`src/rtl/instr_loader.sv`:
```
// Instruction loader: parses a byte stream (16-bit big-endian word count,
// then 32-bit big-endian words), writes each word into the processor's
// instruction memory and holds the processor in reset until the program
// is complete.
module instr_loader #(
  parameter int MAX_WORDS    = 1024,
  parameter int CPU_RST_HOLD = 2
) (
  input  logic        clk,
  input  logic        rst,
  input  logic        byte_valid,
  input  logic [7:0]  byte_data,
  input  logic        reload,
  output logic        byte_ready,
  output logic        instr_we,
  output logic [31:0] instr_feed,
  output logic [9:0]  instr_write_address,
  output logic        cpu_rst,
  output logic [9:0]  init_pc,
  output logic        done,
  output logic        error
);

  localparam logic [2:0] HDR_HI  = 3'd0;
  localparam logic [2:0] HDR_LO  = 3'd1;
  localparam logic [2:0] LOAD    = 3'd2;
  localparam logic [2:0] RELEASE = 3'd3;
  localparam logic [2:0] RUN     = 3'd4;
  localparam logic [2:0] ERROR   = 3'd5;

  localparam logic [15:0] MAX_N  = 16'(MAX_WORDS);
  localparam logic [15:0] HOLD_N = 16'(CPU_RST_HOLD);

  logic [2:0]  state;
  logic [15:0] count;
  logic [9:0]  word_idx;
  logic [1:0]  phase;
  logic [23:0] shift;
  logic [15:0] hold_cnt;
  logic        accept;
  logic [15:0] hdr_n;

  assign accept  = byte_valid && byte_ready;
  assign hdr_n   = {count[15:8], byte_data};
  assign init_pc = '0;

  // Status outputs are pure functions of the current state.
  always_comb begin
    byte_ready = (state == HDR_HI) || (state == HDR_LO) || (state == LOAD);
    cpu_rst    = (state != RUN);
    done       = (state == RUN);
    error      = (state == ERROR);
  end

  // Stream parser, word assembly, write strobe and release sequencing.
  always_ff @(posedge clk) begin
    if (rst) begin
      state               <= HDR_HI;
      count               <= '0;
      word_idx            <= '0;
      phase               <= '0;
      shift               <= '0;
      hold_cnt            <= '0;
      instr_we            <= 1'b0;
      instr_feed          <= '0;
      instr_write_address <= '0;
    end else begin
      instr_we <= 1'b0;
      case (state)
        HDR_HI: begin
          if (accept) begin
            count[15:8] <= byte_data;
            state       <= HDR_LO;
          end
        end
        HDR_LO: begin
          if (accept) begin
            count[7:0] <= byte_data;
            hold_cnt   <= '0;
            phase      <= '0;
            word_idx   <= '0;
            if (hdr_n == 16'd0)
              state <= RELEASE;
            else if (hdr_n > MAX_N)
              state <= ERROR;
            else
              state <= LOAD;
          end
        end
        LOAD: begin
          if (accept) begin
            shift <= {shift[15:0], byte_data};
            phase <= phase + 2'd1;
            if (phase == 2'd3) begin
              instr_we            <= 1'b1;
              instr_feed          <= {shift, byte_data};
              instr_write_address <= word_idx;
              word_idx            <= word_idx + 10'd1;
              if ({6'd0, word_idx} == count - 16'd1) begin
                hold_cnt <= '0;
                state    <= RELEASE;
              end
            end
          end
        end
        RELEASE: begin
          if (hold_cnt == HOLD_N)
            state <= RUN;
          else
            hold_cnt <= hold_cnt + 16'd1;
        end
        RUN, ERROR: begin
          if (reload) begin
            state    <= HDR_HI;
            count    <= '0;
            word_idx <= '0;
            phase    <= '0;
            hold_cnt <= '0;
          end
        end
        default: state <= HDR_HI;
      endcase
    end
  end

endmodule

```
`config.mk`:
```
export PLATFORM = ihp-sg13g2
export DESIGN_NAME = instr_loader
export DESIGN_NICKNAME = d
export VERILOG_FILES = /design/src/rtl/instr_loader.sv
export SDC_FILE = /design/constraint.sdc
export NUM_CORES = 1
export LEC_CHECK = 0
export ABC_AREA = 0
export BUFFER_PORTS_ARGS = -buffer_cell sg13g2_buf_4
export CAP_MARGIN = 20
export CORE_UTILIZATION = 35
export DETAILED_ROUTE_END_ITERATION = 8
export SLEW_MARGIN = 15
export SYNTH_ARGS = -nofsm -noshare
export SYNTH_HDL_FRONTEND = slang
export SYNTH_SLANG_ARGS = --single-unit
export TNS_END_PERCENT = 30
```
`constraint.sdc`:
```
create_clock -name clk -period 1.5 [get_ports clk]
set_input_delay 0.075 -clock clk [delete_from_list [all_inputs] [get_ports clk]]
set_output_delay 0.075 -clock clk [all_outputs]
set_load 0.01 [all_outputs]
```
# After elaboration in Yosys (flattened, before gate mapping)
# Cells that the tools add are included.
# classes
addsub	4
n_lt_le_gt_ge	1
n_eq_ne	17
n_mux	30
n_bitwise	2
n_reduce_logical	19
# ops
operator	count
2-to-1 mux 16 bit	6
case mux 16 bit (4 select lines)	1
2-to-1 mux 10 bit	4
case mux 8 bit (2 select lines)	2
case mux 10 bit (3 select lines)	1
2-to-1 mux 3 bit	9
adder 16 x 1 -> 16 bit (second input constant)	1
equality test 10 x 16 -> 1 bit	1
equality test 16 x 2 -> 1 bit (second input constant)	1
greater-than comparator 16 x 11 -> 1 bit (second input constant)	1
zero test 16 bit	1
subtractor 16 x 1 -> 16 bit (second input constant)	1
case mux 3 bit (5 select lines)	1
AND reduction 7 bit	2
inequality test 2 bit (second input constant)	6
adder 10 x 1 -> 10 bit (second input constant)	1
AND reduction 3 bit	3
2-to-1 mux 8 bit	1
equality test 3 x 2 -> 1 bit (second input constant)	2
equality test 3 bit (second input constant)	2
2-to-1 mux 2 bit	3
case mux 2 bit (3 select lines)	1
AND reduction 5 bit	1
inequality test 2 x 1 -> 1 bit (second input constant)	2
16 further kinds	19
# totals
ff_bits	114
input_bits	12
output_inout_bits	57
word_cells	83

# Logic depth before layout (Yosys ltp)
# Gate-level depths: netlist (run 1).
# depth
depth_word	6
depth_mapped	10
ltp_nobuf	7

# Worst setup path after synthesis (run 1)
# Ideal clock, no wire load.
# synth_timing
path_kind	flip-flop to flip-flop
from	register count[0]
to	register hold_cnt[12]
setup_time_ns	0.138
arrival_time_ns	1.340
t_required_ns	1.362
slack_ns	0.022
path_stages_with_launch	10
n_path_buf	2
period_less_slack_ns	1.478
cell_sequence	dfrbpq_1 buf_8 nor4_2 and3_2 mux2_1 a221oi_1 or2_1 a21oi_2 buf_8 a221oi_1
# synth_via
elab_chain_len	4
# synth_rtl
item	line	rtl
start: declaration	35	logic [15:0] count;
start signal: assignment	78	count[7:0] <= byte_data;
subtractor 16 x 1 -> 16 bit	99	if ({6'd0, word_idx} == count - 16'd1) begin
equality test 10 x 16 -> 1 bit	99	
inequality test 2 x 1 -> 1 bit (no line)	-	
AND reduction 7 bit (no line)	-	
end signal: assignment	110	hold_cnt <= hold_cnt + 16'd1;
end: declaration	39	logic [15:0] hold_cnt;
# No other way between the ends.
# A chain may end at the register's enable or synchronous reset.

# Worst setup path in the final report (run 1)
# layout_timing
from	register count[3]
to	register hold_cnt[11]
# Same word-level chain as after synthesis.

==> flow_summary.toml, run 1 <==
[place]
dpl.hpwl_um = 16000
port_buffers = 58
place_inst = 892
gp_congestion = 0.505
place_area_um2 = 12500

[pwr]
vdd_ir_drop_max_mv = 12.7
p_leak_nw = 1080
powerDensity_nw_per_um2 = 719

[sta]
layout_setup_ws_ns = -0.00946
worst_pin_slew_ns = 0.389
min_period_ns = 1.51
max_freq_mhz = 662
period_share_pct = 101
slew_viol_final = 0
grt_setup_unrepaired = "yes"
finalHoldViolCount = 0
tns_ns = -0.0231
relSlewSlack_pct = 84.5
setup_viol = 5
drv_fanout = 1
skew_ns = 0.0107
hold_ws_ns = 0.0478

[grt]
grt_use_metal4_pct = 0
track_usage_pct = 6.65
grt_pass1_vias = 5544
grt_use_metal3_pct = 11.0
grt_max_degree = 17
antenna_found_initial = 0
gr-usage-metal2_pct = 16.2
grt_busiest_layer = "Metal2"
grt_pass1_wl_um = 34600
overflow = 0

[synth]
synth_warnings = 1
yosysSeqAreaShare_pct = 51.9
ys_ff_latch = 114
synth_cell_types = 40
synth_cells = 695
synth.avg_cell_area_um2 = 15.5
netlist_area_um2 = 10800

[floorplan]
coreArea_um2 = 30400
rows = 46
n_tap_cell = 0
start_util_pct = 35.4
die_area_um2 = 44200
die_w_um = 210
die_h_um = 210
boundaryPins = 69

[critical_path]
crit_type = "reg2reg"
crit_arrival_ns = 1.75
start_kind = "flop"
crit_path_max_fanout = 5
critPathRequiredTime_ns = 1.74
critPathCaptureType = "flop"
reg2reg_slack_ns = -0.009

[detailed_routing]
vias = 5242
route.metal3.wl_um = 9810
wl_metal2_um = 11200
routedWlPerCell_um = 22.0
drt-initial-drc-count = 268
dr_wl_metal4_um = 343
drc = 0
ant_nets = 0
vias_per_cell = 5.41
wl_um = 21300
drtPass1Iterations = 4

[status]
violations = "fanout limit, setup timing"
status = "finished, violations left"

[clock_network]
cts_tree = "built"
cts-root-buf = "buf_8"
h-tree-depth = 5
clk_pin_slew_ns = 0.02
clockBufferDepth = 3
clock_sinks = 114
clk_latency_ns = 0.37
cts_made_buffers = 49

[layout]
layout-drive-gt1-share_pct = 14.0
fin_nets = 969
final_cells = 969
final_util_pct = 47.1
num-fill-cells = 1818
fin_area_um2 = 14300
syn2layout_area_growth_pct = 33.0
diodes = 0

[worst_hold_path]
hold_path.class = "in2reg"

[run]
max-cap-violations = 0
per-stage QoR:
stage	worst slack (ns)	total power, mW
floorplan	0.0225	5.45
global placement	0.0101	5.80
detailed placement	-0.0368	5.82
CTS	-0.00974	10.3
global route	-0.113	10.7
finish	-0.00946	10.3
cell usage after synthesis (all sizes together):
library cell / instances / share of area (%)
a21o: 5 / 0.59
a21oi: 120 / 11
a221oi: 11 / 1.5
a22oi: 8 / 0.81
and2: 11 / 0.93
and3: 7 / 0.83
and4: 4 / 0.54
buf: 62 / 5.2
dfrbpq: 114 / 52
dlygate4sd2: 1 / 0.13
inv: 22 / 1.1
mux2: 4 / 0.67
nand2: 171 / 12
nand2b: 5 / 0.42
nand3: 28 / 2.4
nand3b: 3 / 0.35
nand4: 6 / 0.61
nor2: 31 / 2.1
nor2b: 12 / 1.0
nor3: 11 / 0.99
nor4: 10 / 1.1
o21ai: 26 / 2.2
or2: 9 / 0.76
or3: 1 / 0.12
or4: 3 / 0.42
tiehi: 1 / 0.067
tielo: 1 / 0.067
xnor2: 6 / 0.81
xor2: 2 / 0.27
path summary, 6_finish.rpt:
check                                            start                           to  depth (start not counted)
worst max-delay path             count[3]$_SDFFE_PP0P_    hold_cnt[11]$_SDFFE_PP0P_                          9
worst min-delay path                        byte_valid        phase[1]$_SDFFE_PP0P_                          4
worst min register to register  shift[19]$_SDFFE_PP0P_  instr_feed[27]$_SDFFE_PP0P_                          2
worst max register to register   count[3]$_SDFFE_PP0P_    hold_cnt[11]$_SDFFE_PP0P_                          9
cell type report:
class	count	area (µm²)	area share [%]
Clock buffer	49	1500	10.5
Timing Repair Buffer	152	1660	11.6
Multi-Input combinational cell	494	4470	31.2
Clock inverter	14	76.2	0.532
Sequential cell	114	5590	39.1
Tie cell	124	900	6.29
Inverter	22	123	0.862
registers in the layout, summed over array words and instances (netlist names):
register,count
instr_we,1
word_idx,10
instr_feed,32
state,3
count,16
phase,2
shift,24
instr_write_address,10
hold_cnt,16
what timing repair did:
| action | in CTS | in global routing |
|---|---|---|
| pin swaps | 7 | 9 |
| resized for setup | 6 | 2 |
| hold buffers | 9 | 0 |
| endpoints found under the hold margin | 33 | 0 |
| setup endpoints to repair | 10 | 20 |
| setup buffers | 4 | 1 |
cells by family (layout without fill, tap and decap cells):
| family | Yosys count | count (layout) | share of synthesized area, % |
|---|---|---|---|
| AND/OR/NAND/NOR | 312 | 312 | 24.1 |
| AO/OA/AOI/OAI | 170 | 170 | 15.6 |
| flip-flops | 114 | 114 | 51.9 |
| buffers and inverters | 85 | 237 | 6.47 |
| XOR/XNOR | 8 | 8 | 1.08 |
| multiplexers | 4 | 4 | 0.674 |
| other | 2 | 124 | 0.135 |
per-layer routing:
metal   vias up  part of all wire, %
Metal5        -                    0
Metal1     2844                    -
Metal2     2337                   52
Metal4        0                  1.6
Metal3       61                   46
worst max-delay path: stages (launching register included):
cell,delay [ns]
dfrbpq_2,0.20
or4_2,0.28
xnor2_1,0.09
nand3_1,0.08
or4_1,0.22
or2_1,0.13
a21oi_2,0.14
buf_2,0.13
buf_1,0.08
o21ai_1,0.05
layout by cell type, fill, tap and decap left out, types with 9 or more instances in the layout:
cell and n:
o21ai_1 26, a21oi_1 112, buf_16 16, buf_1 76, inv_1 34, nor3_1 10, nand2_1 170, nor2_1 30
tiehi 114, buf_8 35, nor4_1 9, and2_1 11, dlygate4sd3_1 9, or2_1 9, buf_4 59, dfrbpq_1 110
nor2b_1 12, a221oi_1 11, nand3_1 28, tielo 10
where the power goes:
group | internal (mW) | switching (mW)
sequential | 4.34 | 0.110
clock | 3.18 | 1.23
combinational | 0.591 | 0.843
total | 8.11 | 2.18
(Power assumes the default switching activity.)
==> run 2, diff against run 1 <==
--- a/config.mk
+++ b/config.mk
@@ -5,7 +5,7 @@
 export SDC_FILE = /design/constraint.sdc
 export NUM_CORES = 1
 export LEC_CHECK = 0
-export ABC_AREA = 0
+export ABC_AREA = 1
 export BUFFER_PORTS_ARGS = -buffer_cell sg13g2_buf_4
 export CAP_MARGIN = 20
 export CORE_UTILIZATION = 35
==> flow_summary.toml, run 2 <==
[critical_path]
cpMostUsedCell = "nand2_1"
cp.depth = 16
critical_path_buf_inv_count = 2
start_kind = "flop"
crit_path_max_incr_delay_ns = 0.18
r2r_end = "hold_cnt[1]$_SDFFE_PP0P_"
crit_type = "reg2reg"
cpLargestDelayFamily = "simple AND/OR/NAND/NOR gates"
critPathRequiredTime_ns = 1.74
cp-endpoint = "hold_cnt[1]$_SDFFE_PP0P_"
reg2reg_slack_ns = -0.03
reg2reg_from = "count[1]$_SDFFE_PP0P_"
critPathCaptureType = "flop"
cp_slowest_cell = "dfrbpq_2"
critPathLaunch = "count[1]$_SDFFE_PP0P_"
crit_arrival_ns = 1.76
crit_path_max_fanout = 8
crit_chain = "nor2_2 -> nand3_1 -> buf_1 -> nand2_1 -> nand2_1 -> xnor2_1 -> nand2_1 -> nor2_2 -> nand3_1 -> nor2b_1 -> nand2_1 -> nand2_2 -> nand2_2 -> buf_8 -> nand2_1 -> nor2b_1"
rr_worst_depth = 16

[synth]
synth_common_cells = "114 x dfrbpq_1, 94 x inv_1, 87 x nand2_1, 85 x a21oi_1, 83 x o21ai_1"
yosysMostFrequentCell = "dfrbpq_1"
yosysTopAreaCell = "dfrbpq_1"
synth_area_leaders = "dfrbpq_1 55%, a21oi_1 7.6%, o21ai_1 7.4%"
synth_cells = 675
ys_ff_latch = 114
netlist.area_leader.share_pct = 54.8
ys.flop_type = "dfrbpq_1"
netlist_area_um2 = 10200
synth.avg_cell_area_um2 = 15.1
yosysSeqAreaShare_pct = 54.8
synth_cell_types = 30
synth_warnings = 1

[sta]
worst_pin_slew_ns = 0.303
setup_viol = 16
min_period_ns = 1.53
period_share_pct = 102
finalHoldViolCount = 0
grt_setup_unrepaired = "yes"
relSlewSlack_pct = 87.9
drv_fanout = 1
max_freq_mhz = 655
layout_setup_ws_ns = -0.0259
skew_ns = 0.00521
slew_viol_final = 0

[detailed_routing]
drt-initial-drc-count = 266
routedWlPerCell_um = 20.4
wl_um = 19900
dr_wl_metal4_um = 321
drc = 0
route.metal3.wl_um = 9580
ant_nets = 0
vias_per_cell = 5.02
drtPass1Iterations = 5
wl_metal2_um = 10000
vias = 4906

[layout]
max_flop_register = "instr_feed"
final_common_cell = "tiehi"
diodes = 0
syn2layout_area_growth_pct = 39.2
final_cells = 978
largest_reg_flops = 32
top_regs = "instr_feed (32), shift (24)"
final_util_pct = 50.2
final_cell_mix = "114 x tiehi, 112 x dfrbpq_1, 103 x inv_1"
layout-drive-gt1-share_pct = 18.5
fin_nets = 978

[clock_network]
cts_tree = "built"
clk_pin_slew_ns = 0.02
clockBufferDepth = 3
clk_latency_ns = 0.36
cts-root-buf = "buf_8"
clock_sinks = 114
h-tree-depth = 5
cts_made_buffers = 49

[place]
gp_congestion = 0.493
dpl.hpwl_um = 15100
port_buffers = 58
place_inst = 901

[grt]
grt_pass1_wl_um = 31500
grt_max_degree = 17
antenna_found_initial = 0
overflow = 0
grt_pass1_vias = 5171
track_usage_pct = 6.44

[floorplan]
die_h_um = 206
die_area_um2 = 42300
die_w_um = 206
n_tap_cell = 0
rows = 44
coreArea_um2 = 28300
start_util_pct = 36.0
boundaryPins = 69

[pwr]
powerDensity_nw_per_um2 = 788
vdd_ir_drop_max_mv = 19.4
p_leak_nw = 966

[run]
max-cap-violations = 0

[status]
status = "finished, violations left"
violations = "fanout limit, setup timing"

[worst_hold_path]
hold_path.class = "in2reg"
==> run 2: logic make-up (layout without fill, tap and decap cells) <==
logic type / after synthesis / count (layout) / share of synthesized area, %
AOI/OAI and AO/OA: 179 / 179 / 16.3
xor gates and xnor gates: 5 / 5 / 0.712
buffers and inverters: 136 / 317 / 8.41
DFF: 114 / 114 / 54.8
other: 2 / 124 / 0.142
and+or+nand+nor: 239 / 239 / 19.7
==> run 2: where the power goes <==
part / total (mW) / switching (mW) / internal [mW]
clock network: 4.41 / 1.23 / 3.18
logic: 1.99 / 1.21 / 0.787
registers: 4.78 / 0.139 / 4.64
total: 11.2 / 2.57 / 8.60
==> run 2: worst min-delay path, stage by stage <==
cell and delay, ns:
buf_4 0.06, inv_1 0.06, nor2_1 0.09, inv_2 0.06, a21oi_1 0.06
==> run 2: metal layers <==
layer   global-route usage, %  share of wire [%]
Metal5                      0                  0
Metal3                   11.2                 48
Metal2                   14.9                 50
Metal4                      0                1.6
==> run 2: layout make-up <==
| type | instances | area (µm²) |
|---|---|---|
| fillers | 1654 | 14100 |
| flip-flops and latches | 114 | 5590 |
| multi-input cells | 423 | 3850 |
| repair buffers | 159 | 1730 |
| clock buffers | 49 | 1500 |
| tie cells | 124 | 900 |
| inverters | 95 | 528 |
| clock inverters | 14 | 76.2 |
==> run 2: repair_timing <==
action | 4_1_cts | 5_1_grt
pin swaps | 1 | 11
endpoints found under the hold margin | 29 | 0
setup buffers | 1 | 3
resized for setup | 3 | 46
endpoints found under the setup margin | 22 | 73
hold buffers | 10 | 0
==> run 2: how the worst min path moves through the flow <==
stage / from / endpoint / slack (ns) / depth (start not counted)
finish: byte_valid / shift[0]$_SDFFE_PP0P_ / 0.09 / 5
global route: byte_valid / shift[0]$_SDFFE_PP0P_ / 0.12 / 5
CTS: byte_valid / shift[0]$_SDFFE_PP0P_ / 0.11 / 5
detailed placement: rst / count[11]$_SDFFE_PP0P_ / 0.26 / 2
global placement: rst / count[13]$_SDFFE_PP0P_ / 0.26 / 2
floorplan: byte_data[1] / instr_feed[1]$_SDFFE_PP0P_ / 0.19 / 2
==> run 2: through the flow <==
step           worst slack, ns  total power, mW  TNS [ns]  hold slack [ns]  area [µm²]
2_1_floorplan           0.0652             6.04         0            0.187       11100
6_report               -0.0259             11.2    -0.222           0.0870       14200
5_1_grt                 -0.184             11.7     -3.25            0.120       14200
3_3_place_gp            0.0186             6.59         0            0.258       12200
3_5_place_dp           -0.0144             6.60   -0.0519            0.256       12200
4_1_cts                0.00491             11.1         0            0.107       14000
==> run 3, diff against run 2 <==
--- a/config.mk
+++ b/config.mk
@@ -8,8 +8,9 @@
 export ABC_AREA = 1
 export BUFFER_PORTS_ARGS = -buffer_cell sg13g2_buf_4
 export CAP_MARGIN = 20
-export CORE_UTILIZATION = 35
+export CORE_UTILIZATION = 52
 export DETAILED_ROUTE_END_ITERATION = 8
+export PLACE_DENSITY = 0.77
 export SLEW_MARGIN = 15
 export SYNTH_ARGS = -nofsm -noshare
 export SYNTH_HDL_FRONTEND = slang
==> flow_summary.toml, run 3 (synthesis gave the netlist of run 2 again) <==
[worst_hold_path]
hold-path-cell-count = 7
timing.hold.worst_endpoint = "instr_we$_SDFF_PP0_"
min_from = "byte_valid"
hold_path.class = "in2reg"

[grt]
overflow = 0
grt_use_metal3_pct = 13.9
gr-usage-metal2_pct = 25.4
grt_max_degree = 17
grt_pass1_wl_um = 34700
grt_use_metal4_pct = 0.398
antenna_found_initial = 0
grt_pass1_vias = 5454
grt_busiest_layer = "Metal2"
track_usage_pct = 9.59

[critical_path]
crit_path_max_incr_delay_ns = 0.18
cp_slowest_cell = "dfrbpq_1"
reg2reg_from = "count[0]$_SDFFE_PP0P_"
critPathRequiredTime_ns = 1.73
crit_path_max_fanout = 8
start_kind = "flop"
r2r_end = "hold_cnt[11]$_SDFFE_PP0P_"
reg2reg_slack_ns = -0.09
crit_chain = "nor2_2 -> nand3_1 -> nor3_2 -> nand3_1 -> nand2_1 -> nand2_2 -> xnor2_1 -> nor2_1 -> nand2_1 -> nand2_2 -> nand2_2 -> buf_8 -> nand2_1 -> a21oi_1"
critPathCaptureType = "flop"
crit_arrival_ns = 1.82
rr_worst_depth = 14
crit_type = "reg2reg"

[clock_network]
cts_tree = "built"
clk_pin_slew_ns = 0.02
cts-root-buf = "buf_8"
clk_latency_ns = 0.37
h-tree-depth = 5
clock_sinks = 114
cts_made_buffers = 49
clockBufferDepth = 3

[floorplan]
die_h_um = 175
die_w_um = 175
start_util_pct = 53.6
n_tap_cell = 0
coreArea_um2 = 19000
boundaryPins = 69
die_area_um2 = 30600
rows = 36

[detailed_routing]
drc = 0
wl_um = 21300
routedWlPerCell_um = 21.9
vias_per_cell = 5.55
drt-initial-drc-count = 301
vias = 5390
drtPass1Iterations = 4
ant_nets = 0

[place]
dpl.hpwl_um = 15600
gp_congestion = 0.486
port_buffers = 58
place_inst = 896
place_area_um2 = 12200

[sta]
relSlewSlack_pct = 89.7
grt_setup_unrepaired = "yes"
hold_ws_ns = 0.151
slew_viol_final = 0
worst_pin_slew_ns = 0.258
max_freq_mhz = 630
min_period_ns = 1.59
drv_fanout = 1
layout_setup_ws_ns = -0.0871
skew_ns = 0.0104
tns_ns = -1.09
period_share_pct = 106
setup_viol = 19
finalHoldViolCount = 0

[layout]
syn2layout_area_growth_pct = 37.8
layout-drive-gt1-share_pct = 16.4
final_cells = 972
fin_area_um2 = 14000
largest_reg_flops = 32
final_cell_mix = "114 x tiehi, 112 x dfrbpq_1, 103 x inv_1"
max_flop_register = "instr_feed"
diodes = 0
top_regs = "instr_feed (32), shift (24)"
final_common_cell = "tiehi"
fin_nets = 972

[status]
violations = "fanout limit, setup timing"
status = "finished, violations left"

[pwr]
p_leak_nw = 415
powerDensity_nw_per_um2 = 802
vdd_ir_drop_max_mv = 12.8
p_total_mw = 11.3

[run]
max-cap-violations = 0
[run 3: cell types whose count changed in the layout (fill, tap and decap cells not counted), sizes merged]
| cell | before | now |
|---|---|---|
| buf | 198 | 193 |
| dlygate4sd3 | 10 | 9 |
[run 3: worst max-delay path by stage]
stage,cells past startpoint,end,startpoint
final,14,hold_cnt[11]$_SDFFE_PP0P_,count[0]$_SDFFE_PP0P_
after detailed placement,14,hold_cnt[11]$_SDFFE_PP0P_,count[2]$_SDFFE_PP0P_
after CTS,14,hold_cnt[11]$_SDFFE_PP0P_,count[0]$_SDFFE_PP0P_
after global placement,14,hold_cnt[3]$_SDFFE_PP0P_,count[0]$_SDFFE_PP0P_
after floorplan,12,hold_cnt[15]$_SDFFE_PP0P_,hold_cnt[0]$_SDFFE_PP0P_
after global routing,17,hold_cnt[11]$_SDFFE_PP0P_,count[11]$_SDFFE_PP0P_
[run 3: metrics by stage]
step,utilization [%],setup WS [ns]
after global placement,64.1,0.0188
final,73.9,-0.0871
after global routing,73.9,-0.224
after CTS,73.4,-0.0786
after detailed placement,64.1,-0.122
after floorplan,-,0.0652
[run 3: what timing repair did]
| action | in CTS | in global routing |
|---|---|---|
| hold buffers | 9 | 0 |
| pin swaps | 1 | 4 |
| gates resized for setup | 3 | 26 |
| endpoints found under the hold margin | 29 | 0 |
| setup endpoints to repair | 22 | 67 |
| setup buffers | 2 | 2 |
[run 3: metal layers]
layer	wire length, µm	share of wire (%)	vias up
Metal1	-	-	2749
Metal2	11600	54	2446
Metal3	8660	41	195
Metal4	1090	5.1	0
Metal5	0	0	-
[run 3: final cells by class]
class / instances / area [µm²]
Multi-Input combinational cell: 423 / 3790
Clock buffer: 49 / 1500
Sequential cell: 114 / 5590
Clock inverter: 14 / 76.2
Fill cell: 838 / 4970
Inverter: 95 / 528
Tie cell: 124 / 900
Timing Repair Buffer: 153 / 1650
[run 3: critical path: cells and delay by family (launching register included)]
family / cells / cell delay, ns
XOR/XNOR: 1 / 0.10
flip-flops: 1 / 0.18
buffers and inverters: 1 / 0.11
AO/OA/AOI/OAI: 1 / 0.07
AND/OR/NAND/NOR: 11 / 1.01
[run 3: report_power, final]
group | internal, mW | switching (mW)
clock network | 3.18 | 1.24
registers | 4.64 | 0.156
logic | 0.780 | 1.27
